### config.mk
export PLATFORM = ihp-sg13g2
export DESIGN_NAME = exe_stage
export DESIGN_NICKNAME = d
export VERILOG_FILES = /design/src/rtl/exe_stage.sv
export SDC_FILE = /design/constraint.sdc
export NUM_CORES = 1
export LEC_CHECK = 0
export BUFFER_PORTS_ARGS = -buffer_cell sg13g2_buf_2
export CAP_MARGIN = 20
export CORE_MARGIN = 25
export CORE_UTILIZATION = 60
export CTS_BUF_LIST = sg13g2_buf_4 sg13g2_buf_8
export CTS_CLUSTER_DIAMETER = 50
export CTS_CLUSTER_SIZE = 5
export DETAILED_ROUTE_END_ITERATION = 12
export GPL_ROUTABILITY_DRIVEN = 0
export PLACE_DENSITY = 0.88
export SKIP_LAST_GASP = 1
export SLEW_MARGIN = 25
export SYNTH_ARGS = -nofsm -noshare
export SYNTH_HDL_FRONTEND = slang
export SYNTH_SLANG_ARGS = --single-unit
### constraint.sdc
create_clock -name clk -period 4.5 [get_ports clk]
set_input_delay 0.225 -clock clk [delete_from_list [all_inputs] [get_ports clk]]
set_output_delay 0.225 -clock clk [all_outputs]
set_load 0.05 [all_outputs]
### src/rtl/exe_stage.sv
// Execute stage of the 16-bit pipeline: ALU, branch/JAL resolution, an iterative
// shift-add multiplier and the EX/MEM register that feeds the memory stage.
module exe_stage #(
   parameter int WIDTH      = 16,
   parameter int MUL_CYCLES = 16
) (
   input  logic             clk,
   input  logic             rst,
   input  logic [WIDTH-1:0] next_pc,
   input  logic [WIDTH-1:0] imm,
   input  logic [WIDTH-1:0] rdata1,
   input  logic [WIDTH-1:0] rdata2,
   input  logic [WIDTH-1:0] b,
   input  logic [2:0]       alu_op,
   input  logic             reg_wen,
   input  logic             mem_wen,
   input  logic             mem_ren,
   input  logic             mem_to_reg,
   input  logic [3:0]       reg_waddr,
   input  logic             branch,
   input  logic             jal,
   output logic [WIDTH-1:0] result_out,
   output logic [WIDTH-1:0] store_data_out,
   output logic             reg_wen_out,
   output logic             mem_wen_out,
   output logic             mem_ren_out,
   output logic             mem_to_reg_out,
   output logic [3:0]       reg_waddr_out,
   output logic             flush,
   output logic [WIDTH-1:0] target_pc,
   output logic             stall
);
   localparam int SH_W  = $clog2(WIDTH);
   localparam int CNT_W = (MUL_CYCLES > 1) ? $clog2(MUL_CYCLES) : 1;
   localparam logic [CNT_W-1:0] LAST = CNT_W'(MUL_CYCLES - 1);

   typedef enum logic {IDLE, BUSY} state_t;

   state_t           state_reg, state_next;
   logic [CNT_W-1:0] count_reg, count_next;
   logic [WIDTH-1:0] a_reg, b_reg, acc_reg;
   logic [WIDTH-1:0] mul_store_reg;
   logic [3:0]       mul_waddr_reg;
   logic             mul_reg_wen_reg, mul_mem_wen_reg, mul_mem_ren_reg, mul_mem_to_reg_reg;
   logic [WIDTH-1:0] alu_result, addend, acc_sum;
   logic             mul_trigger, mul_last, stall_int;

   always_comb begin
      alu_result = '0;
      case (alu_op)
         3'd0:    alu_result = rdata1 + b;
         3'd1:    alu_result = rdata1 - b;
         3'd2:    alu_result = rdata1 & b;
         3'd3:    alu_result = rdata1 | b;
         3'd4:    alu_result = rdata1 ^ b;
         3'd5:    alu_result = rdata1 << b[SH_W-1:0];
         3'd6:    alu_result = rdata1 >> b[SH_W-1:0];
         default: alu_result = '0;
      endcase
   end

   assign mul_trigger = (alu_op == 3'd7) && reg_wen;
   assign mul_last    = (state_reg == BUSY) && (count_reg == LAST);
   // b_reg shifts right each iteration, so bit 0 is always the current multiplier bit
   assign addend      = b_reg[0] ? (a_reg << count_reg) : '0;
   assign acc_sum     = acc_reg + addend;

   always_comb begin
      state_next = state_reg;
      count_next = count_reg;
      stall_int  = 1'b0;
      case (state_reg)
         IDLE: begin
            if (mul_trigger) begin
               stall_int  = 1'b1;
               state_next = BUSY;
               count_next = '0;
            end
         end
         BUSY: begin
            if (mul_last) begin
               state_next = IDLE;
               count_next = '0;
            end else begin
               stall_int  = 1'b1;
               count_next = count_reg + 1'b1;
            end
         end
         default: state_next = IDLE;
      endcase
   end

   // Redirect outputs are forced low during reset so the held pipeline sees no spurious flush
   assign stall     = rst && stall_int;
   assign flush     = rst && (state_reg == IDLE) && (jal || (branch && (rdata1 == '0)));
   assign target_pc = rst ? (next_pc + imm) : '0;

   always_ff @(posedge clk or negedge rst) begin
      if (!rst) begin
         state_reg <= IDLE;
         count_reg <= '0;
      end else begin
         state_reg <= state_next;
         count_reg <= count_next;
      end
   end

   always_ff @(posedge clk or negedge rst) begin
      if (!rst) begin
         a_reg              <= '0;
         b_reg              <= '0;
         acc_reg            <= '0;
         mul_store_reg      <= '0;
         mul_waddr_reg      <= '0;
         mul_reg_wen_reg    <= 1'b0;
         mul_mem_wen_reg    <= 1'b0;
         mul_mem_ren_reg    <= 1'b0;
         mul_mem_to_reg_reg <= 1'b0;
      end else if (state_reg == IDLE && mul_trigger) begin
         a_reg              <= rdata1;
         b_reg              <= b;
         acc_reg            <= '0;
         mul_store_reg      <= rdata2;
         mul_waddr_reg      <= reg_waddr;
         mul_reg_wen_reg    <= reg_wen;
         mul_mem_wen_reg    <= mem_wen;
         mul_mem_ren_reg    <= mem_ren;
         mul_mem_to_reg_reg <= mem_to_reg;
      end else if (state_reg == BUSY) begin
         acc_reg <= acc_sum;
         b_reg   <= b_reg >> 1;
      end
   end

   always_ff @(posedge clk or negedge rst) begin
      if (!rst) begin
         result_out     <= '0;
         store_data_out <= '0;
         reg_wen_out    <= 1'b0;
         mem_wen_out    <= 1'b0;
         mem_ren_out    <= 1'b0;
         mem_to_reg_out <= 1'b0;
         reg_waddr_out  <= '0;
      end else if (mul_last) begin
         result_out     <= acc_sum;
         store_data_out <= mul_store_reg;
         reg_wen_out    <= mul_reg_wen_reg;
         mem_wen_out    <= mul_mem_wen_reg;
         mem_ren_out    <= mul_mem_ren_reg;
         mem_to_reg_out <= mul_mem_to_reg_reg;
         reg_waddr_out  <= mul_waddr_reg;
      end else if (state_reg == BUSY || mul_trigger) begin
         // bubble: control cleared, data fields left as they were
         reg_wen_out    <= 1'b0;
         mem_wen_out    <= 1'b0;
         mem_ren_out    <= 1'b0;
         mem_to_reg_out <= 1'b0;
      end else begin
         result_out     <= jal ? next_pc : alu_result;
         store_data_out <= rdata2;
         reg_wen_out    <= reg_wen;
         mem_wen_out    <= mem_wen;
         mem_ren_out    <= mem_ren;
         mem_to_reg_out <= mem_to_reg;
         reg_waddr_out  <= reg_waddr;
      end
   end
endmodule

==> flow_summary_export.csv <==
group,metric,value,unit
final_layout,multi_input_area,11500,um2
final_layout,nFillCells,1505,
synth,synth_top_area_cell,"dfrbpq_1",
setup_path,cp_slowest_stage_delay,450,ps
timing,fin_setup_tns,0,ps
final_layout,regArea,5730,um2
placement,dp_hpwl,38600,um
synth,synth_fp_nets,1499,
synth,synth_top_area_share,30.4,%
drt,vias_per_cell,7.01,
synth,ys_ff_latch,117,
timing,worst_pin_slew,503,ps
global_routing,grtUsageTotal,12.0,%
synth,yosysMostFrequentCell,"nor2_1",
placement,io_buffers,152,
setup_path,cp_num_buf_inv,3,
global_routing,antenna_found_initial,0,
run_status,status,"finished with violations",
setup_path,worstPathRequired,4670,ps
synth,ys.flop_type,"dfrbpq_1",
final_layout,nNetsFinal,1704,
cts,cts_resized,0,
drt,wl_metal4,4570,um
synth,syn_area_per_cell,13.4,um2
floorplanning,fp.dieW,227,um
power,power_density,262,nW/um2
run,cap_violations,0,
cts,clockRootBuffer,"buf_8",
setup_path,arrival,3030,ps
setup_path,crit_path_end_kind,"register",
drt,wire_per_inst,29.6,um
drt,via_count,11300,
timing,max_freq,349,MHz
setup_path,cp_top_family,"compound AO/OA/AOI/OAI gates",
timing,hold_viol,0,
global_routing,grt_pass1_wl,72400,um
timing,setup_viol,0,
final_layout,postLayoutCellArea,21300,um2
floorplanning,start_util,61.4,%
drt,drc_errors,0,
setup_path,startpoint_type,"primary input",
setup_path,worst-setup-path-type,"primary input to register",
cts,cts_tree,"built",
timing,relSlewSlack,79.9,%
placement,dpl-instance-area,20100,um2
global_routing,first_global_vias,10500,
drt,drt-initial-drc-count,895,
final_layout,antennaDiodeCount,0,
cts,cts.hold.buffers_added,0,
synth,syn_area,18800,um2
setup_path,crit_fanout,8,
floorplanning,chipHeight,227,um
floorplanning,io_pins,153,
floorplanning,die_area,51600,um2
synth,ys_seq_area_share,30.4,%
drt,wl_metal3,19900,um
timing,drv_fanout,1,
cts,cts_buffers,49,
setup_path,worst_path_most_repeated_cell,"a221oi_1",
synth,synth_cells,1404,
synth,synthDistinctLibCells,38,
cts,cts_max_level,5,
drt,drtPass1Iterations,5,
run_status,failed_checks,"fanout limit",
global_routing,grt_overflow_total,0,
setup_path,path_cells,"buf_2, buf_1, buf_1, nand2_1, a221oi_1, a21oi_1, a221oi_1, nand3_1, a221oi_1, nor3_1, or3_1, a221oi_1, nor3_2, a221oi_1, or3_1, nand4_1",
setup_path,critPathSlowestCell,"a221oi_1",
synth,yosysWarningCount,1,
floorplanning,num_tap_cells,0,
cts,worstSkewPairLatency,300,ps
floorplanning,rows,46,
timing,fin_crit,2860,ps
cts,cts.sinks,117,
global_routing,grt_max_degree,17,
final_layout,drive_gt1_share,13.2,%
cts,cts_setup_buffers,0,
drt,antenna_left,0,
cts,cts_buffer_depth,3,
cts,path_clk_slew,20,ps
drt,routed_wl,47800,um
timing,slew_violations,0,
timing,skew,14.0,ps
drt,wirelength_metal2,23200,um
synth,synth_commonest_cells,"nor2_1, o21ai_1, dfrbpq_1",
final_layout,area_growth,12.9,%
power,power.leakage,724,nW
synth,synth.area.top_cells,"dfrbpq_1, mux2_1, o21ai_1",
min_path,hp-class,"primary input to register",
timing,post-route-period-util,63.7,%
power,ir_drop,6670,uV
timing,rsz0062_at_grt,"no",
floorplanning,coreArea,30700,um2
worst paths after layout:
path / from / endpoint / slack (ps) / cells past startpoint
setup / recovery: b[0] / result_out[15] / 1640 / 16
hold reg to reg: b_reg[4] / b_reg[3] / 290 / 2
setup reg to reg: count_reg[0] / acc_reg[15] / 1790 / 14
max in group asynchronous: rst / store_data_out[12] / 3260 / 5
min in group asynchronous: rst / a_reg[4] / 410 / 2
hold / removal: reg_waddr[3] / mul_waddr_reg[3] / 130 / 2
routing by layer:
metal | part of all wire [%] | GRT usage (%) | vias up
Metal4 | 9.5 | 0.629 | 10
Metal3 | 42 | 17.5 | 675
Metal1 | - | - | 5411
Metal5 | 0.21 | 0 | -
Metal2 | 49 | 31.3 | 5251
through the flow:
step           hold WS [ps]  utilization [%]  cells  power, W  setup slack (ps)
4_1_cts                 107             69.3   1618   0.00554              1750
3_3_place_gp            274             65.3   1558   0.00426              1550
6_report                129             69.3   1618   0.00557              1640
2_1_floorplan           268                -   1404   0.00378              2200
5_1_grt                75.1             69.3   1618   0.00583              1480
3_5_place_dp            280             65.3   1558   0.00434              1430
layout make-up:
type                       instances  share of cell area [%]
timing repair buffer             275                    10.7
clock inverter                    11                   0.281
clock buffer                      49                    5.43
sequential                       117                    26.9
inverter                          92                    2.37
multi-input combinational       1074                    54.3
logic make-up after synthesis:
| family | Yosys count | share of synthesized area (%) |
|---|---|---|
| buf+inv | 213 | 8.32 |
| compound gates | 384 | 20.6 |
| simple gates | 486 | 21.9 |
| mux | 103 | 11.0 |
| xor+xnor | 101 | 7.78 |
| flops | 117 | 30.4 |
worst reg2reg max path: cells and delay by family, from the launching register on:
family                 cells  stage delay [ps]
and+or+nand+nor            7             1050
DFF                        1              260
muxes                      2              450
AOI/OAI and AO/OA          4              610
buffers and inverters      1              230
power breakdown:
| part | internal [W] | switching, W |
|---|---|---|
| combinational | 0.000831 | 0.00128 |
| sequential | 0.00205 | 0.000216 |
| clock | 0.000802 | 0.000389 |
| total | 0.00369 | 0.00188 |
cells in the final DEF, fill, tap and decap left out, drive strengths merged, types with 25 or more instances in the layout:
cell type    n
a21oi      111
a221oi      35
a22oi       68
and2        25
buf        324
dfrbpq     117
inv        103
mux2        93
nand2      106
nand3       42
nor2       169
nor3        39
o21ai      151
xnor2       71
xor2        30
Note: power is estimated with default switching activity, not from simulation.
